Note: the PDK is modified. The flow below ran on ASAP7 with modified .lib files, in which the cells' delays, pin capacitances and power were randomly rescaled. The results are therefore not those of the original ASAP7. The other PDK files (.lef, .gds, wire RC) are unchanged.

## src/rtl/spawn_scheduler.sv

```systemverilog
// spawn_scheduler: paces tree/bird/pickup spawn requests into one-hot deploy pulses, round-robin between classes.
// Latency: deploy pulse is registered, high for the single cycle after the edge that samples startOfFrame.
// Backpressure: none; requests accumulate in saturating pending counters, further adds drop at saturation.
module spawn_scheduler #(
  parameter int N_TREE     = 16,
  parameter int N_BIRD     = 4,
  parameter int GAP_FRAMES = 8,
  parameter int PEND_W     = 5
) (
  input  logic              clk,
  input  logic              resetN,
  input  logic              startOfFrame,
  input  logic              flush,
  input  logic              add_tree_valid,
  input  logic [3:0]        add_tree_cnt,
  input  logic              add_bird_valid,
  input  logic [2:0]        add_bird_cnt,
  input  logic              req_pickup,
  input  logic [N_TREE-1:0] tree_alive,
  input  logic [N_BIRD-1:0] bird_alive,
  input  logic              pickup_alive,
  output logic [N_TREE-1:0] deploy_tree,
  output logic [N_BIRD-1:0] deploy_bird,
  output logic              deploy_pickup,
  output logic [PEND_W-1:0] pending_tree,
  output logic [PEND_W-1:0] pending_bird,
  output logic              idle
);

  localparam int                GAP_W    = (GAP_FRAMES > 1) ? $clog2(GAP_FRAMES) : 1;
  localparam logic [GAP_W-1:0]  GAP_LOAD = GAP_W'(GAP_FRAMES - 1);
  localparam logic [PEND_W-1:0] PEND_MAX = '1;
  localparam logic [1:0]        C_TREE   = 2'd0;
  localparam logic [1:0]        C_BIRD   = 2'd1;
  localparam logic [1:0]        C_PICK   = 2'd2;

  logic [PEND_W-1:0] r_pend_t, r_pend_b;
  logic              r_pend_p;
  logic [GAP_W-1:0]  r_gap;
  logic [1:0]        r_rr;
  logic [N_TREE-1:0] r_rsv_t, r_dep_t;
  logic [N_BIRD-1:0] r_rsv_b, r_dep_b;
  logic              r_rsv_p, r_dep_p;
  logic [1:0]        r_age_t, r_age_b, r_age_p;

  logic [N_TREE-1:0] w_free_t, w_pick_t;
  logic [N_BIRD-1:0] w_free_b, w_pick_b;
  logic              w_free_p;
  logic [2:0]        w_elig;
  logic              w_gnt_vld;
  logic [1:0]        w_gnt_cls;
  logic              w_gnt_t, w_gnt_b, w_gnt_p;
  logic              w_sof;
  logic              w_tmo_t, w_tmo_b, w_tmo_p;

  // Class index k positions after base in TREE->BIRD->PICKUP order.
  function automatic logic [1:0] rr_add(input logic [1:0] base, input int k);
    int s;
    s = int'(base) + k;
    if (s >= 3) s = s - 3;
    return s[1:0];
  endfunction

  // Saturating add of the request count, then the grant decrement.
  function automatic logic [PEND_W-1:0] pend_next(input logic [PEND_W-1:0] cur, input logic add,
                                                  input logic [PEND_W-1:0] cnt, input logic dec);
    logic [PEND_W:0]   sum;
    logic [PEND_W-1:0] sat;
    sum = {1'b0, cur} + (add ? {1'b0, cnt} : '0);
    sat = sum[PEND_W] ? PEND_MAX : sum[PEND_W-1:0];
    return sat - PEND_W'(dec);
  endfunction

  // A slot is free when its object is dead and no deploy is still in flight to it.
  assign w_free_t = ~tree_alive & ~r_rsv_t;
  assign w_free_b = ~bird_alive & ~r_rsv_b;
  assign w_free_p = ~pickup_alive & ~r_rsv_p;
  assign w_pick_t = w_free_t & (~w_free_t + N_TREE'(1));
  assign w_pick_b = w_free_b & (~w_free_b + N_BIRD'(1));

  assign w_elig = {w_free_p & r_pend_p,
                   (|w_free_b) & (r_pend_b != '0),
                   (|w_free_t) & (r_pend_t != '0)};

  assign w_sof = startOfFrame & ~flush;

  // Pick the first eligible class at or after the round-robin pointer; only on an open frame slot.
  always_comb begin
    w_gnt_vld = 1'b0;
    w_gnt_cls = C_TREE;
    for (int k = 2; k >= 0; k--) begin
      if (w_elig[rr_add(r_rr, k)]) begin
        w_gnt_vld = 1'b1;
        w_gnt_cls = rr_add(r_rr, k);
      end
    end
    if (!w_sof || (r_gap != '0)) w_gnt_vld = 1'b0;
  end

  assign w_gnt_t = w_gnt_vld & (w_gnt_cls == C_TREE);
  assign w_gnt_b = w_gnt_vld & (w_gnt_cls == C_BIRD);
  assign w_gnt_p = w_gnt_vld & (w_gnt_cls == C_PICK);

  // A class whose reservation timer expires this frame drops its whole reserved mask.
  assign w_tmo_t = w_sof & (r_age_t == 2'd1);
  assign w_tmo_b = w_sof & (r_age_b == 2'd1);
  assign w_tmo_p = w_sof & (r_age_p == 2'd1);

  // Pending counters, frame gap and round-robin pointer; flush overrides adds and grants.
  always_ff @(posedge clk or negedge resetN) begin
    if (!resetN) begin
      r_pend_t <= '0;
      r_pend_b <= '0;
      r_pend_p <= 1'b0;
      r_gap    <= '0;
      r_rr     <= C_TREE;
    end else if (flush) begin
      r_pend_t <= '0;
      r_pend_b <= '0;
      r_pend_p <= 1'b0;
      r_gap    <= '0;
      r_rr     <= C_TREE;
    end else begin
      r_pend_t <= pend_next(r_pend_t, add_tree_valid, PEND_W'(add_tree_cnt), w_gnt_t);
      r_pend_b <= pend_next(r_pend_b, add_bird_valid, PEND_W'(add_bird_cnt), w_gnt_b);
      // A new pickup request arriving on the grant cycle is kept, not lost.
      r_pend_p <= req_pickup | (r_pend_p & ~w_gnt_p);
      if (startOfFrame) begin
        if (r_gap != '0) r_gap <= r_gap - GAP_W'(1);
        else if (w_gnt_vld) r_gap <= GAP_LOAD;
      end
      if (w_gnt_vld) r_rr <= (w_gnt_cls == C_PICK) ? C_TREE : w_gnt_cls + 2'd1;
    end
  end

  // Reservations: set on deploy, released when the object reports alive or when the class timer runs out.
  always_ff @(posedge clk or negedge resetN) begin
    if (!resetN) begin
      r_rsv_t <= '0;
      r_rsv_b <= '0;
      r_rsv_p <= 1'b0;
      r_age_t <= 2'd0;
      r_age_b <= 2'd0;
      r_age_p <= 2'd0;
    end else if (flush) begin
      r_rsv_t <= '0;
      r_rsv_b <= '0;
      r_rsv_p <= 1'b0;
      r_age_t <= 2'd0;
      r_age_b <= 2'd0;
      r_age_p <= 2'd0;
    end else begin
      r_rsv_t <= (w_tmo_t ? '0 : (r_rsv_t & ~tree_alive)) | (w_gnt_t ? w_pick_t : '0);
      r_rsv_b <= (w_tmo_b ? '0 : (r_rsv_b & ~bird_alive)) | (w_gnt_b ? w_pick_b : '0);
      r_rsv_p <= (w_tmo_p ? 1'b0 : (r_rsv_p & ~pickup_alive)) | w_gnt_p;
      if (w_gnt_t) r_age_t <= 2'd3;
      else if (startOfFrame && r_age_t != 2'd0) r_age_t <= r_age_t - 2'd1;
      if (w_gnt_b) r_age_b <= 2'd3;
      else if (startOfFrame && r_age_b != 2'd0) r_age_b <= r_age_b - 2'd1;
      if (w_gnt_p) r_age_p <= 2'd3;
      else if (startOfFrame && r_age_p != 2'd0) r_age_p <= r_age_p - 2'd1;
    end
  end

  // Registered one-cycle deploy pulses; grants are already suppressed during flush.
  always_ff @(posedge clk or negedge resetN) begin
    if (!resetN) begin
      r_dep_t <= '0;
      r_dep_b <= '0;
      r_dep_p <= 1'b0;
    end else begin
      r_dep_t <= w_gnt_t ? w_pick_t : '0;
      r_dep_b <= w_gnt_b ? w_pick_b : '0;
      r_dep_p <= w_gnt_p;
    end
  end

  assign deploy_tree   = r_dep_t;
  assign deploy_bird   = r_dep_b;
  assign deploy_pickup = r_dep_p;
  assign pending_tree  = r_pend_t;
  assign pending_bird  = r_pend_b;
  assign idle          = (r_pend_t == '0) && (r_pend_b == '0) && !r_pend_p && (r_gap == '0);

endmodule

```

## config.mk

```make
export PLATFORM = asap7
export DESIGN_NAME = spawn_scheduler
export DESIGN_NICKNAME = d
export VERILOG_FILES = /design/src/rtl/spawn_scheduler.sv
export SDC_FILE = /design/constraint.sdc
export NUM_CORES = 1
export LEC_CHECK = 0
export BUFFER_PORTS_ARGS = -buffer_cell BUFx2_ASAP7_75t_R
export CORE_ASPECT_RATIO = 1.75
export CORE_MARGIN = 2.5
export CORE_UTILIZATION = 40
export CORNER = TC
export DETAILED_ROUTE_END_ITERATION = 12
export GPL_TIMING_DRIVEN = 1
export MAX_ROUTING_LAYER = M5
export SETUP_SLACK_MARGIN = 2.0
export SYNTH_ARGS = -nofsm -noshare
export SYNTH_HDL_FRONTEND = slang
export SYNTH_SLANG_ARGS = --single-unit
export TC_NLDM_LIB_FILES = /design/modified/asap7sc7p5t_AO_RVT_TT_nldm_211120.lib /design/modified/asap7sc7p5t_INVBUF_RVT_TT_nldm_220122.lib /design/modified/asap7sc7p5t_OA_RVT_TT_nldm_211120.lib /design/modified/asap7sc7p5t_SIMPLE_RVT_TT_nldm_211120.lib /design/modified/asap7sc7p5t_SEQ_RVT_TT_nldm_220123.lib
```

## constraint.sdc

```tcl
# times in ps, capacitances in fF
create_clock -name clk -period 1060 [get_ports clk]
set_input_delay 53 -clock clk [delete_from_list [all_inputs] [get_ports clk]]
set_output_delay 53 -clock clk [all_outputs]
set_load 0.5 [all_outputs]
```

## asap7_excerpts/config.mk

```make
# Some lines of asap7/config.mk
# The design's config.mk overrides what is set with ?=.
export DONT_USE_CELLS          = *x1p*_ASAP7* *xp*_ASAP7*
export DONT_USE_CELLS          += SDF* ICG*
export PLACE_DENSITY ?= 0.60
export MIN_ROUTING_LAYER       ?= M2
export MIN_CLK_ROUTING_LAYER   ?= M4
export MAX_ROUTING_LAYER       ?= M7
```

## asap7_excerpts/tech.lef

```lef
# Some lines of asap7/lef/asap7_tech_1x_201209.lef
LAYER M1
  TYPE ROUTING ;
  DIRECTION VERTICAL ;
  PITCH 0.036 ;
  WIDTH 0.018 ;
END M1
LAYER M2
  TYPE ROUTING ;
  DIRECTION HORIZONTAL ;
  WIDTH 0.018 ;
  PITCH 0.045 0.036 ;
END M2
LAYER M3
  TYPE ROUTING ;
  DIRECTION VERTICAL ;
  PITCH 0.036 ;
  WIDTH 0.018 ;
END M3
LAYER M4
  TYPE ROUTING ;
  DIRECTION HORIZONTAL ;
  PITCH 0.048 ;
  WIDTH 0.024 ;
END M4
LAYER M5
  TYPE ROUTING ;
  DIRECTION VERTICAL ;
  PITCH 0.048 ;
  WIDTH 0.024 ;
END M5
LAYER M6
  TYPE ROUTING ;
  DIRECTION HORIZONTAL ;
  PITCH 0.064 ;
  WIDTH 0.032 ;
END M6
LAYER M7
  TYPE ROUTING ;
  DIRECTION VERTICAL ;
  PITCH 0.064 ;
  WIDTH 0.032 ;
  TYPE ROUTING ;
  DIRECTION VERTICAL ;
END M7
# Some lines of asap7/lef/asap7sc7p5t_28_R_1x_220121a.lef
SITE asap7sc7p5t
  CLASS CORE ;
  SIZE 0.054 BY 0.270 ;
END asap7sc7p5t
```

## asap7_excerpts/setRC.tcl

```tcl
# Some lines of asap7/setRC.tcl
# kohm/um and fF/um, for estimates until the routed wires are extracted.
set_layer_rc -layer M2 -resistance 4.62311E-02 -capacitance 1.84542E-01
set_layer_rc -layer M3 -resistance 3.63251E-02 -capacitance 1.53955E-01
set_layer_rc -layer M4 -resistance 2.03083E-02 -capacitance 1.89434E-01
set_layer_rc -layer M5 -resistance 1.93005E-02 -capacitance 1.71593E-01
set_layer_rc -layer M6 -resistance 1.18619E-02 -capacitance 1.76146E-01
set_layer_rc -layer M7 -resistance 1.25311E-02 -capacitance 1.47030E-01
set_wire_rc -signal -resistance 3.23151E-02 -capacitance 1.73323E-01
set_wire_rc -clock -resistance 5.13971E-02 -capacitance 1.44549E-01
```

## asap7_excerpts/modified/cells.lib

```liberty
/* modified .lib: these are not the original PDK's values */
/* Excerpt of the modified library that the flow read. It holds, for a selection of cell families,
   the type with the most total area after synthesis of run 1. It also covers part of the worst
   setup path after layout of run 1. Delay tables are given for some arcs of that path, cut to the
   rows and columns near its slews and loads. Where several tables fit an arc's edges, the slowest
   sets its delay; tables that set no delay on this path are left out. The other tables are samples,
   cut to their first index points. All files have the units and conditions of the first. Everything
   else is left out. */
/* /design/modified/asap7sc7p5t_AO_RVT_TT_nldm_211120.lib (modified) */
library (asap7sc7p5t_AO_RVT_TT_nldm_211120) {
  delay_model : table_lookup;
  capacitive_load_unit (1,ff);
  leakage_power_unit : "1pW";
  time_unit : "1ps";
  voltage_unit : "1V";
  input_threshold_pct_fall : 50;
  input_threshold_pct_rise : 50;
  nom_voltage : 0.7;
  output_threshold_pct_fall : 50;
  output_threshold_pct_rise : 50;
  slew_lower_threshold_pct_fall : 10;
  slew_lower_threshold_pct_rise : 10;
  slew_upper_threshold_pct_fall : 90;
  slew_upper_threshold_pct_rise : 90;
  lu_table_template (delay_template_7x7_x1) {
    variable_1 : input_net_transition;
    variable_2 : total_output_net_capacitance;
  }
  power_lut_template (power_template_7x7_x1) {
    variable_1 : input_transition_time;
    variable_2 : total_output_net_capacitance;
  }
  cell (AO21x1_ASAP7_75t_R) {
    area : 0.08748;
    leakage_power () {
      value : 292.413;
    }
    pin (Y) {
      direction : output;
      function : "(A1 * A2) + (B)";
      max_capacitance : 46.08;
      timing () {
        related_pin : "A2";
        timing_sense : positive_unate;
        timing_type : combinational;
        cell_rise (delay_template_7x7_x1) {
          index_1 ("10, 20, 40");
          index_2 ("1.44, 2.88, 5.76");
          values ( \
            "27.8947, 35.6432, 50.4947", \
            "31.6124, 39.3943, 54.2315", \
            "36.8983, 44.8794, 59.8173" \
          );
        }
      }
      timing () {
        related_pin : "B";
        timing_sense : positive_unate;
        timing_type : combinational;
        when : "(!A1 * A2)";
        cell_rise (delay_template_7x7_x1) {
          index_1 ("20, 40, 80");
          index_2 ("0.72, 1.44, 2.88");
          values ( \
            "23.8431, 27.8422, 35.407", \
            "29.1922, 33.2548, 40.901", \
            "36.4562, 40.6198, 48.2163" \
          );
        }
      }
      internal_power () {
        related_pin : "B";
        when : "(!A1 * !A2)";
        rise_power (power_template_7x7_x1) {
          index_1 ("5, 10");
          index_2 ("0.72, 1.44, 2.88");
          values ( \
            "0.107136, 0.111434, 0.114952", \
            "0.102727, 0.106781, 0.110429" \
          );
        }
      }
    }
    pin (A1) {
      direction : input;
      capacitance : 0.717272;
    }
    pin (A2) {
      direction : input;
      capacitance : 0.735326;
    }
    pin (B) {
      direction : input;
      capacitance : 0.736251;
    }
  }
}
/* /design/modified/asap7sc7p5t_INVBUF_RVT_TT_nldm_220122.lib (modified) */
library (asap7sc7p5t_INVBUF_RVT_TT_nldm_211120) {
  lu_table_template (delay_template_7x7_x1) {
    variable_1 : input_net_transition;
    variable_2 : total_output_net_capacitance;
  }
  power_lut_template (power_template_7x7_x1) {
    variable_1 : input_transition_time;
    variable_2 : total_output_net_capacitance;
  }
  cell (BUFx2_ASAP7_75t_R) {
    area : 0.0729;
    leakage_power () {
      value : 214.189;
    }
    pin (Y) {
      direction : output;
      function : "A";
      max_capacitance : 92.16;
      timing () {
        related_pin : "A";
        timing_sense : positive_unate;
        timing_type : combinational;
        cell_rise (delay_template_7x7_x1) {
          index_1 ("5, 10, 20");
          index_2 ("1.44, 2.88");
          values ( \
            "22.6236, 27.053", \
            "24.9984, 29.3348", \
            "29.3142, 33.6798" \
          );
        }
      }
    }
    pin (A) {
      direction : input;
      capacitance : 0.534279;
    }
  }
  cell (INVx1_ASAP7_75t_R) {
    area : 0.04374;
    leakage_power () {
      value : 128.409;
    }
    pin (Y) {
      direction : output;
      function : "!A";
      max_capacitance : 46.08;
      timing () {
        related_pin : "A";
        timing_sense : negative_unate;
        timing_type : combinational;
        cell_rise (delay_template_7x7_x1) {
          index_1 ("5, 10");
          index_2 ("0.72, 1.44, 2.88");
          values ( \
            "7.80508, 11.1206, 17.6003", \
            "9.83028, 13.126, 19.5636" \
          );
        }
      }
      internal_power () {
        related_pin : "A";
        rise_power (power_template_7x7_x1) {
          index_1 ("5, 10, 20");
          index_2 ("0.72, 1.44");
          values ( \
            "0.190874, 0.195868", \
            "0.182492, 0.187204", \
            "0.179553, 0.182531" \
          );
        }
      }
    }
    pin (A) {
      direction : input;
      capacitance : 0.719116;
    }
  }
}
/* /design/modified/asap7sc7p5t_OA_RVT_TT_nldm_211120.lib (modified) */
library (asap7sc7p5t_OA_RVT_TT_nldm_211120) {
  lu_table_template (delay_template_7x7_x1) {
    variable_1 : input_net_transition;
    variable_2 : total_output_net_capacitance;
  }
  cell (OA211x2_ASAP7_75t_R) {
    area : 0.11664;
    leakage_power () {
      value : 191.72;
    }
    pin (Y) {
      direction : output;
      function : "(A1 * B * C) + (A2 * B * C)";
      max_capacitance : 92.16;
      timing () {
        related_pin : "A1";
        timing_sense : positive_unate;
        timing_type : combinational;
        cell_rise (delay_template_7x7_x1) {
          index_1 ("5, 10");
          index_2 ("1.44, 2.88, 5.76");
          values ( \
            "20.8394, 24.1558, 29.693", \
            "21.9555, 25.2762, 30.8068" \
          );
        }
      }
    }
    pin (A1) {
      direction : input;
      capacitance : 0.629639;
    }
    pin (A2) {
      direction : input;
      capacitance : 0.666811;
    }
    pin (B) {
      direction : input;
      capacitance : 0.508017;
    }
    pin (C) {
      direction : input;
      capacitance : 0.521746;
    }
  }
}
/* /design/modified/asap7sc7p5t_SIMPLE_RVT_TT_nldm_211120.lib (modified) */
library (asap7sc7p5t_SIMPLE_RVT_TT_nldm_211120) {
  lu_table_template (delay_template_7x7_x1) {
    variable_1 : input_net_transition;
    variable_2 : total_output_net_capacitance;
  }
  cell (AND3x1_ASAP7_75t_R) {
    area : 0.08748;
    leakage_power () {
      value : 172.3;
    }
    pin (Y) {
      direction : output;
      function : "(A * B * C)";
      max_capacitance : 46.08;
    }
    pin (A) {
      direction : input;
      capacitance : 0.766682;
    }
    pin (B) {
      direction : input;
      capacitance : 0.71892;
    }
    pin (C) {
      direction : input;
      capacitance : 0.717977;
    }
  }
  cell (AND4x1_ASAP7_75t_R) {
    area : 0.10206;
    pin (Y) {
      direction : output;
      function : "(A * B * C * D)";
      max_capacitance : 46.08;
      timing () {
        related_pin : "A";
        timing_sense : positive_unate;
        timing_type : combinational;
        cell_rise (delay_template_7x7_x1) {
          index_1 ("40, 80, 160");
          index_2 ("2.88, 5.76, 11.52");
          values ( \
            "60.4821, 76.4956, 106.617", \
            "70.067, 86.4752, 116.934", \
            "84.0832, 100.314, 130.744" \
          );
        }
      }
    }
    pin (A) {
      direction : input;
      capacitance : 0.773006;
    }
    pin (B) {
      direction : input;
      capacitance : 0.718277;
    }
    pin (C) {
      direction : input;
      capacitance : 0.714095;
    }
    pin (D) {
      direction : input;
      capacitance : 0.738113;
    }
  }
  cell (AND5x1_ASAP7_75t_R) {
    area : 0.11664;
    pin (Y) {
      direction : output;
      function : "(A * B * C * D * E)";
      max_capacitance : 368.64;
      timing () {
        related_pin : "C";
        timing_sense : positive_unate;
        timing_type : combinational;
        cell_rise (delay_template_7x7_x1) {
          index_1 ("80, 160");
          index_2 ("5.76, 11.52");
          values ( \
            "93.5258, 124.375", \
            "105.314, 136.449" \
          );
        }
      }
    }
    pin (A) {
      direction : input;
      capacitance : 0.67009;
    }
    pin (B) {
      direction : input;
      capacitance : 0.607961;
    }
    pin (C) {
      direction : input;
      capacitance : 0.606754;
    }
    pin (D) {
      direction : input;
      capacitance : 0.608625;
    }
    pin (E) {
      direction : input;
      capacitance : 0.656531;
    }
  }
  cell (AND5x2_ASAP7_75t_R) {
    area : 0.2916;
    pin (Y) {
      direction : output;
      function : "(A * B * C * D * E)";
      max_capacitance : 368.64;
      timing () {
        related_pin : "A";
        timing_sense : positive_unate;
        timing_type : combinational;
        cell_rise (delay_template_7x7_x1) {
          index_1 ("80, 160, 320");
          index_2 ("5.76, 11.52");
          values ( \
            "73.867, 91.4116", \
            "86.6889, 103.786", \
            "103.737, 121.152" \
          );
        }
      }
    }
    pin (A) {
      direction : input;
      capacitance : 1.29664;
    }
    pin (B) {
      direction : input;
      capacitance : 1.23366;
    }
    pin (C) {
      direction : input;
      capacitance : 1.27116;
    }
    pin (D) {
      direction : input;
      capacitance : 1.2319;
    }
    pin (E) {
      direction : input;
      capacitance : 1.21541;
    }
  }
  cell (FAx1_ASAP7_75t_R) {
    area : 0.20412;
    leakage_power () {
      value : 564.423;
    }
    pin (CON) {
      direction : output;
      function : "(!A * !B) + (!A * !CI) + (!B * !CI)";
      max_capacitance : 46.08;
      timing () {
        related_pin : "A";
        timing_sense : negative_unate;
        timing_type : combinational;
        cell_rise (delay_template_7x7_x1) {
          index_1 ("5, 10, 20");
          index_2 ("0.72, 1.44, 2.88");
          values ( \
            "18.6521, 24.1236, 35.0069", \
            "20.2058, 25.7295, 36.5994", \
            "22.9859, 28.5027, 39.4159" \
          );
        }
      }
    }
    pin (SN) {
      direction : output;
      function : "(A * B * !CI) + (A * !B * CI) + (!A * B * CI) + (!A * !B * !CI)";
      max_capacitance : 46.08;
    }
    pin (A) {
      direction : input;
      capacitance : 2.57601;
    }
    pin (B) {
      direction : input;
      capacitance : 2.81536;
    }
    pin (CI) {
      direction : input;
      capacitance : 2.10719;
    }
  }
  cell (NAND2x1_ASAP7_75t_R) {
    area : 0.08748;
    leakage_power () {
      value : 156.013;
    }
    pin (Y) {
      direction : output;
      function : "(!A) + (!B)";
      max_capacitance : 46.08;
      timing () {
        related_pin : "A";
        timing_sense : negative_unate;
        timing_type : combinational;
        cell_rise (delay_template_7x7_x1) {
          index_1 ("5, 10, 20");
          index_2 ("0.72, 1.44, 2.88");
          values ( \
            "9.6507, 12.4074, 17.7842", \
            "11.246, 14.0932, 19.4521", \
            "14.6482, 17.4417, 22.8669" \
          );
        }
      }
    }
    pin (A) {
      direction : input;
      capacitance : 1.16842;
    }
    pin (B) {
      direction : input;
      capacitance : 1.16859;
    }
  }
  cell (NOR2x1_ASAP7_75t_R) {
    area : 0.08748;
    leakage_power () {
      value : 150.175;
    }
    pin (Y) {
      direction : output;
      function : "(!A * !B)";
      max_capacitance : 46.08;
      timing () {
        related_pin : "A";
        timing_sense : negative_unate;
        timing_type : combinational;
        cell_rise (delay_template_7x7_x1) {
          index_1 ("5, 10, 20");
          index_2 ("0.72, 1.44");
          values ( \
            "7.50189, 9.76969", \
            "8.71725, 11.003", \
            "10.6469, 13.1903" \
          );
        }
      }
    }
    pin (A) {
      direction : input;
      capacitance : 0.951292;
    }
    pin (B) {
      direction : input;
      capacitance : 0.966321;
    }
  }
  cell (OR3x1_ASAP7_75t_R) {
    area : 0.08748;
    leakage_power () {
      value : 129.41;
    }
    pin (Y) {
      direction : output;
      function : "(A) + (B) + (C)";
      max_capacitance : 46.08;
      timing () {
        related_pin : "A";
        timing_sense : positive_unate;
        timing_type : combinational;
        cell_rise (delay_template_7x7_x1) {
          index_1 ("5, 10");
          index_2 ("0.72, 1.44, 2.88");
          values ( \
            "14.7682, 18.1652, 24.6206", \
            "16.6282, 20.0187, 26.4844" \
          );
        }
      }
    }
    pin (A) {
      direction : input;
      capacitance : 0.668405;
    }
    pin (B) {
      direction : input;
      capacitance : 0.62496;
    }
    pin (C) {
      direction : input;
      capacitance : 0.625283;
    }
  }
  cell (TIEHIx1_ASAP7_75t_R) {
    area : 0.04374;
    leakage_power () {
      value : 1.18372;
    }
    pin (H) {
      direction : output;
      function : "1";
    }
  }
  cell (XNOR2x2_ASAP7_75t_R) {
    area : 0.16038;
    leakage_power () {
      value : 518.016;
    }
    pin (Y) {
      direction : output;
      function : "(A * B) + (!A * !B)";
      max_capacitance : 92.16;
      timing () {
        related_pin : "A";
        timing_sense : positive_unate;
        timing_type : combinational;
        when : "B";
        cell_rise (delay_template_7x7_x1) {
          index_1 ("5, 10");
          index_2 ("1.44, 2.88, 5.76");
          values ( \
            "25.2488, 29.5099, 36.8276", \
            "26.5801, 30.8406, 38.1598" \
          );
        }
      }
    }
    pin (A) {
      direction : input;
      capacitance : 1.23527;
    }
    pin (B) {
      direction : input;
      capacitance : 1.19424;
    }
  }
}
/* /design/modified/asap7sc7p5t_SEQ_RVT_TT_nldm_220123.lib (modified) */
library (asap7sc7p5t_SEQ_RVT_TT_nldm_220123) {
  lu_table_template (delay_template_7x7) {
    variable_1 : input_net_transition;
    variable_2 : total_output_net_capacitance;
  }
  power_lut_template (passive_power_template_7x1) {
    variable_1 : input_transition_time;
  }
  cell (DFFASRHQNx1_ASAP7_75t_R) {
    area : 0.37908;
    leakage_power () {
      value : 392.435;
    }
    pin (QN) {
      direction : output;
      function : "IQN";
      max_capacitance : 46.08;
      timing () {
        related_pin : "CLK";
        timing_sense : non_unate;
        timing_type : rising_edge;
        cell_rise (delay_template_7x7) {
          index_1 ("20, 40");
          index_2 ("2.88, 5.76, 11.52");
          values ( \
            "93.9258, 112.824, 145.385", \
            "101.395, 120.299, 152.827" \
          );
        }
      }
    }
    pin (CLK) {
      direction : input;
      capacitance : 0.648059;
      internal_power () {
        when : "(!D * !RESETN * !SETN * !QN)";
        rise_power (passive_power_template_7x1) {
          index_1 ("5, 10");
          values ( \
            "0.37382, 0.369751" \
          );
        }
      }
    }
    pin (D) {
      direction : input;
      capacitance : 0.786351;
    }
    pin (RESETN) {
      direction : input;
      capacitance : 1.03571;
    }
    pin (SETN) {
      direction : input;
      capacitance : 1.51123;
    }
    ff (IQN,IQNN) {
      clear : "!SETN";
      clocked_on : "CLK";
      next_state : "!D";
      preset : "!RESETN";
    }
  }
}
```

Results with the modified .lib:
## Use of the excerpt's cells after synthesis of run 1

Instances and area:

| library cell | count | area of all instances (µm²) |
|---|---|---|
| DFFASRHQNx1 | 64 | 24.261 |
| INVx1 | 90 | 3.937 |
| AO21x1 | 25 | 2.187 |
| NAND2x1 | 20 | 1.750 |
| OA211x2 | 15 | 1.750 |
| AND3x1 | 19 | 1.662 |
| NOR2x1 | 19 | 1.662 |
| AND4x1 | 14 | 1.429 |
| OR3x1 | 16 | 1.400 |
| AND5x2 | 4 | 1.166 |
| FAx1 | 5 | 1.021 |
| BUFx2 | 10 | 0.729 |
| AND5x1 | 6 | 0.700 |
| XNOR2x2 | 2 | 0.321 |
| TIEHIx1 | 1 | 0.044 |
| other types (25) | 88 | 9.842 |
| all cells | 398 | 53.859 |

## Cell delays on the worst setup path of the routed design of run 1

With extracted wires. A load is pins plus wire; the timer also models wire resistance, so a delay can differ from the table's value at that load.

| launch | value |
|---|---|
| path type | register -> register |
| launch clock arrival | 88.7 ps |

Arcs:

| library cell | pins | edges | wire delay to the input (ps) | slew at the input (ps) | fanout | load capacitance (fF) | arc delay (ps) |
|---|---|---|---|---|---|---|---|
| DFFASRHQNx1 | CLK to QN | rise to rise | 0.0 | 36.5 | 7 | 7.64 | 129.0 |
| AND5x2 | A to Y | rise to rise | 1.5 | 109.6 | 3 | 3.52 | 71.6 |
| AO21x1 | B to Y | rise to rise | 0.7 | 34.9 | 3 | 2.39 | 36.7 |
| AO21x1 | A2 to Y | rise to rise | 0.3 | 34.4 | 3 | 3.45 | 46.0 |
| AND4x1 | A to Y | rise to rise | 0.5 | 45.9 | 11 | 10.71 | 103.2 |
| AND5x1 | C to Y | rise to rise | 0.7 | 137.2 | 1 | 0.97 | 76.1 |
| AO21x1 | B to Y | rise to rise | 0.1 | 26.5 | 1 | 1.09 | 27.6 |

| end of the path | value |
|---|---|
| arrival time | 583.0 ps |
| data required time | 1129.9 ps |
| setup slack | 546.9 ps |

Results with the modified .lib:
==> results of run 1 <==
-- per-layer routing --
metal	routed length [µm]	global-route usage, %	part of all wire (%)
M4	93	1.85	7.7
M6	0	-	0
M7	0	-	0
M2	393	9.43	32
M3	645	11.7	53
M5	77	2.63	6.4
-- Yosys cell counts (3+ instances only) --
cell	number
AOI21x1	9
AOI22x1	5
AND4x1	14
OR2x2	6
AND5x2	4
BUFx2	10
FAx1	5
OAI21x1	5
OR3x1	16
AND3x1	19
OR5x1	3
NAND2x1	20
DFFASRHQNx1	64
NOR2x1	19
OA211x2	15
AND5x1	6
AO21x1	25
OA21x2	7
AO32x1	3
AND2x2	17
OR4x1	10
AND4x2	4
INVx1	90
-- flip-flops by register name, summed over array words and instances (netlist names), 2 cells and up --
register	flops
r_age_t	2
r_gap	3
r_age_b	2
r_age_p	2
r_rr	2
deploy_bird	4
deploy_tree	16
r_rsv_t	16
pending_bird	5
pending_tree	5
r_rsv_b	4
-- area by class of cell --
cell class / count / area [µm²] / share of cell area (%)
clock buffer: 10 / 1.04 / 1.54
clock inverter: 6 / 0.816 / 1.22
inverter: 92 / 4.05 / 6.03
multi-input combinational: 228 / 24.5 / 36.4
sequential: 64 / 24.3 / 36.1
tap: 112 / 3.27 / 4.86
tie: 64 / 2.80 / 4.17
timing repair buffer: 88 / 6.47 / 9.64
-- worst reg2reg max path, stage by stage, from the launching register on --
cell	delay, ps
DFFASRHQNx1	129
AND5x2	73
AO21x1	37
AO21x1	46
AND4x1	104
AND5x1	77
AO21x1	28
-- power by group through the flow --
stage	clock network, mW	logic [mW]	registers (mW)
after global routing	0.0700	0.0596	0.0695
after global placement	0	0.0552	0.0715
final	0.0666	0.0567	0.0693
after CTS	0.0676	0.0569	0.0693
after detailed placement	0	0.0554	0.0716
after floorplan	0	0.0434	0.0710
-- what timing repair did --
action / in CTS / in global routing
endpoints found under the setup margin: 0 / 0
hold endpoints to repair: 43 / 3
hold buffers: 16 / 3
-- through the flow --
stage / util, % / instance area [µm²] / power, mW / setup slack (ps) / cells
after floorplan: - / 56.6 / 0.114 / 580 / 461
after global placement: 48.6 / 63.9 / 0.127 / 525 / 629
after detailed placement: 48.6 / 63.9 / 0.127 / 516 / 629
after CTS: 50.9 / 67.0 / 0.194 / 546 / 661
after global routing: 51.1 / 67.2 / 0.199 / 530 / 664
final: 51.1 / 67.2 / 0.193 / 547 / 664
-- kinds of logic (layout without fill, tap and decap cells) --
logic type | after synthesis | after routing
flip-flops | 64 | 64
buffers and inverters | 105 | 196
adder cells (fa/ha/maj) | 5 | 5
AND/OR/NAND/NOR | 143 | 143
other | 1 | 64
XOR/XNOR | 3 | 3
AO/OA/AOI/OAI | 77 | 77
-- final timing paths --
kind / start / endpoint / slack (ps) / cells after the start
hold / removal: tree_alive[11] / deploy_tree[11] / 5 / 3
min in group asynchronous: resetN / r_rsv_b[2] / 24 / 3
setup / recovery: pending_bird[4] / pending_tree[2] / 547 / 6
hold reg to reg: r_rsv_t[2] / r_rsv_t[2] / 90 / 2
max in group asynchronous: resetN / r_rsv_t[10] / 971 / 3
setup reg to reg: pending_bird[4] / pending_tree[2] / 547 / 6
==> impl_metrics.json, run 1 <==
{
  "num_antenna_cells": 0,
  "drc_errors": 0,
  "drive_gt1_share_pct": 30.4,
  "switching_share_pct": 38.6,
  "ys_async_sr_fraction_pct": 100,
  "drtPass1Iterations": 4,
  "worst_ep_required_time_ps": 1130,
  "ant_nets": 0,
  "finalSetupTns_ps": 0,
  "tightestPinTransition_ps": 220,
  "power_leakage_nw": 75.7,
  "grt_pass1_vias": 3896,
  "synth.distinct_cells": 40,
  "syn_to_final_growth_pct": 24.7,
  "synth_comb_area_leader": "simple AND/OR/NAND/NOR gates",
  "synth_cells": 398,
  "fmax_mhz": 1950,
  "pwr-share-seq_pct": 36.0,
  "finalHoldViolations": 0,
  "hold_slack_ps": 4.61,
  "synth_area_leaders": "DFFASRHQNx1, INVx1, AO21x1",
  "crit_buf_inv": 0,
  "h-tree-depth": 3,
  "num_rows": 56,
  "hpwl_um": 954,
  "cts_tree": "built",
  "setup_viol": 0,
  "final_cell_mix": "INVx1, BUFx2, DFFASRHQNx1, TIEHIx1, AO21x1",
  "power.switching_uw": 74.3,
  "ys_seq_elements": 64,
  "maxSlewViolCount": 0,
  "internal_power_uw": 118,
  "wl_per_cell_um": 1.82,
  "slew_headroom_pct": 31.1,
  "grt_pass1_wl_um": 1920,
  "crit_type": "reg -> reg",
  "path_clk_slew_ps": 37,
  "path_delay_family": "simple AND/OR/NAND/NOR gates",
  "fill_cells": 767,
  "grt_util_all_layers_pct": 6.89,
  "endpoint_kind": "flip-flop",
  "die_x_um": 13.8,
  "cts_num_sinks": 64,
  "grt_overflow": 0,
  "drt_wl_total_um": 1210,
  "numCtsBuffers": 9,
  "yosys.area_share.xor_xnor_pct": 0.893,
  "rsz0062_at_grt": "no",
  "synth-seq-area-share_pct": 45.0,
  "hp-class": "in -> reg",
  "die_h_um": 20.3,
  "final_common_cell": "INVx1",
  "combPwrFrac_pct": 29.4,
  "drtIter0Drc": 88,
  "drv_cap": 0,
  "place.gp.congestion": 0.616,
  "die_area_um2": 280,
  "core_area_um2": 131,
  "ir_drop_uv": 734,
  "period_needed_ps": 513,
  "synth_top_area_share_pct": 45.0,
  "ys_warn_count": 1,
  "netlist_area_um2": 53.9,
  "final_nets": 587,
  "path_max_fanout": 11,
  "path_cells": "AND5x2 > AO21x1 > AO21x1 > AND4x1 > AND5x1 > AO21x1",
  "arrival_ps": 583,
  "p_clk_share_pct": 34.6,
  "yosysTopAreaCell": "DFFASRHQNx1",
  "insertion_delay_ps": 90,
  "synthAdderAreaFrac_pct": 1.89,
  "syn_avg_cell_area_um2": 0.135,
  "cp_slowest_cell": "DFFASRHQNx1",
  "status": "complete, no violations",
  "port_buffers": 66,
  "io_pins": 67,
  "power_density_nw_per_um2": 2870,
  "fin_crit_sh_pct": 48.4,
  "cts_resized": 0,
  "grt_max_degree": 37,
  "critPathLaunchType": "flip-flop",
  "critical_path.max_stage_delay_ps": 129,
  "start_util_pct": 41.0,
  "synth_compound_area_share_pct": 15.9,
  "postCtsSetupRepairBufs": 0,
  "via_per_inst": 6.03,
  "synth-simple-area-share_pct": 26.8,
  "vias": 4001,
  "clockBufferDepth": 2,
  "root_buffer": "BUFx4",
  "worst_path_most_repeated_cell": "AO21x1",
  "clock_skew_ps": 7.39,
  "synth_ff_type": "DFFASRHQNx1"
}
No activity file was read; power rests on OpenSTA's default activity.
==> inputs of run 2 (changes only) <==
==> constraint.sdc (replaced) <==
# times in ps, capacitances in fF
create_clock -name clk -period 492 [get_ports clk]
set_input_delay 24.6 -clock clk [delete_from_list [all_inputs] [get_ports clk]]
set_output_delay 24.6 -clock clk [all_outputs]
set_load 0.5 [all_outputs]
Results with the modified .lib:
==> impl_metrics.json, run 2 (same netlist as run 1, synthesis figures left out) <==
{
  "finalHoldViolations": 0,
  "dr_wl_m4_um": 87,
  "tightestPinTransition_ps": 149,
  "port_buffers": 66,
  "fin_area_um2": 71.0,
  "register_area_um2": 24.3,
  "wl_per_cell_um": 1.82,
  "grt_pass1_wl_um": 2090,
  "final_cell_mix": "BUFx2, INVx1, DFFASRHQNx1, TIEHIx1, AO21x1",
  "drc_errors": 0,
  "cp_slowest_cell": "DFFASRHQNx1",
  "maxSlewViolCount": 0,
  "placed_cell_area_um2": 65.6,
  "fin_util_pct": 54.0,
  "period_needed_ps": 477,
  "critPathLaunchType": "flip-flop",
  "wl_m3_um": 717,
  "setup_ws_ps": 14.9,
  "dpl.cell_count": 647,
  "syn_to_final_growth_pct": 31.8,
  "die_x_um": 13.8,
  "endpoint_kind": "flip-flop",
  "power.switching_uw": 159,
  "drt-m2-wl_um": 426,
  "setup_viol": 0,
  "switching_share_pct": 38.2,
  "postCtsSetupRepairBufs": 0,
  "grt_max_degree": 41,
  "power_density_nw_per_um2": 5850,
  "io_pins": 67,
  "path_clk_slew_ps": 37,
  "final_nets": 638,
  "fin_crit_sh_pct": 97.0,
  "drive_gt1_share_pct": 36.8,
  "grt_overflow": 0,
  "drtPass1Iterations": 4,
  "fmax_mhz": 2100,
  "grt_util_all_layers_pct": 7.42,
  "total_power_uw": 415,
  "critical_path.max_stage_delay_ps": 90,
  "worst_path_most_repeated_cell": "FAx1",
  "rrSetupSlack_ps": 15,
  "num_antenna_cells": 0,
  "hold_slack_ps": 4.46,
  "final_common_cell": "BUFx2",
  "cts_tree": "built",
  "grt_pass1_vias": 4277,
  "die_h_um": 20.3,
  "combPwrFrac_pct": 33.1,
  "path_max_fanout": 5,
  "cts_num_sinks": 64,
  "core_area_um2": 131,
  "slew_headroom_pct": 53.5,
  "drt_wl_total_um": 1300,
  "num_rows": 56,
  "fin_cells": 715,
  "hpwl_um": 1010,
  "crit_type": "reg -> reg",
  "arrival_ps": 541,
  "rsz0062_at_grt": "no",
  "hp-class": "in -> reg",
  "h-tree-depth": 3,
  "via_per_inst": 5.98,
  "numCtsBuffers": 9,
  "power_leakage_nw": 84.2,
  "internal_power_uw": 256,
  "fill_cells": 784,
  "place.gp.congestion": 0.647,
  "drtIter0Drc": 104,
  "ant_nets": 0,
  "die_area_um2": 280,
  "worst_ep_required_time_ps": 556,
  "drv_cap": 0,
  "clockBufferDepth": 2,
  "p_clk_share_pct": 31.4,
  "vias": 4277,
  "multi_input_area_um2": 24.5,
  "insertion_delay_ps": 88,
  "path_cells": "INVx1 > NAND3x1 > FAx1 > INVx1 > FAx1 > FAx1 > NOR2x1 > AO21x1 > INVx2 > AND5x1 > AO21x1",
  "root_buffer": "BUFx4",
  "clock_skew_ps": 6.48,
  "status": "complete, no violations",
  "ir_drop_uv": 1600,
  "finalSetupTns_ps": 0,
  "dpl_worst_slack_ps": 12.1,
  "pwr-share-seq_pct": 35.5,
  "start_util_pct": 41.0
}
==> run 2: cell types whose count changed in the layout (fill, tap and decap cells not counted), sizes merged <==
cell,delta
BUF,+50
INV,+2
CKINVDC,-1
==> run 2: power by group through the flow <==
stage / registers [mW] / logic (mW) / clock network, mW
2_1_floorplan: 0.153 / 0.0935 / 0
3_3_place_gp: 0.152 / 0.128 / 0
3_5_place_dp: 0.152 / 0.128 / 0
4_1_cts: 0.147 / 0.137 / 0.132
5_1_grt: 0.148 / 0.144 / 0.137
6_report: 0.147 / 0.137 / 0.131
==> run 2: final timing paths <==
| check | endpoint | start | depth (start not counted) |
|---|---|---|---|
| worst max-delay path | pending_tree[2] | pending_tree[0] | 11 |
| worst min-delay path | r_rsv_t[14] | tree_alive[14] | 5 |
| worst max register to register | pending_tree[2] | pending_tree[0] | 11 |
| worst min register to register | r_age_p[0] | r_age_p[0] | 2 |
| max in group asynchronous | deploy_tree[2] | resetN | 5 |
| min in group asynchronous | deploy_tree[12] | resetN | 5 |
==> run 2: final cells by class <==
class / count / share of cell area (%)
Clock inverter: 7 / 0.780
Timing Repair Buffer: 139 / 15.0
Clock buffer: 9 / 1.29
Multi-Input combinational cell: 228 / 34.5
Tap cell: 112 / 4.60
Tie cell: 64 / 3.94
Sequential cell: 64 / 34.2
Inverter: 92 / 5.75
==> run 2: critical path, delay by kind of cell, from the launching register on <==
| kind | cells | cell delay [ps] |
|---|---|---|
| AOI/OAI and AO/OA | 2 | 78 |
| buffers and inverters | 3 | 77 |
| adders and majority gates | 3 | 91 |
| and+or+nand+nor | 3 | 115 |
| DFF | 1 | 90 |
==> run 2: per-layer routing <==
layer	track usage [%]	vias up	part of all wire [%]
M2	10.1	2361	33
M3	13.1	190	55
M7	-	-	0
M4	1.97	56	6.7
M6	-	0	0
M1	-	1670	-
M5	2.25	0	5.5
==> run 2: repair_timing <==
action | 4_1_cts | 5_1_grt
endpoints found under the setup margin | 0 | 2
hold buffers | 49 | 3
endpoints found under the hold margin | 85 | 3
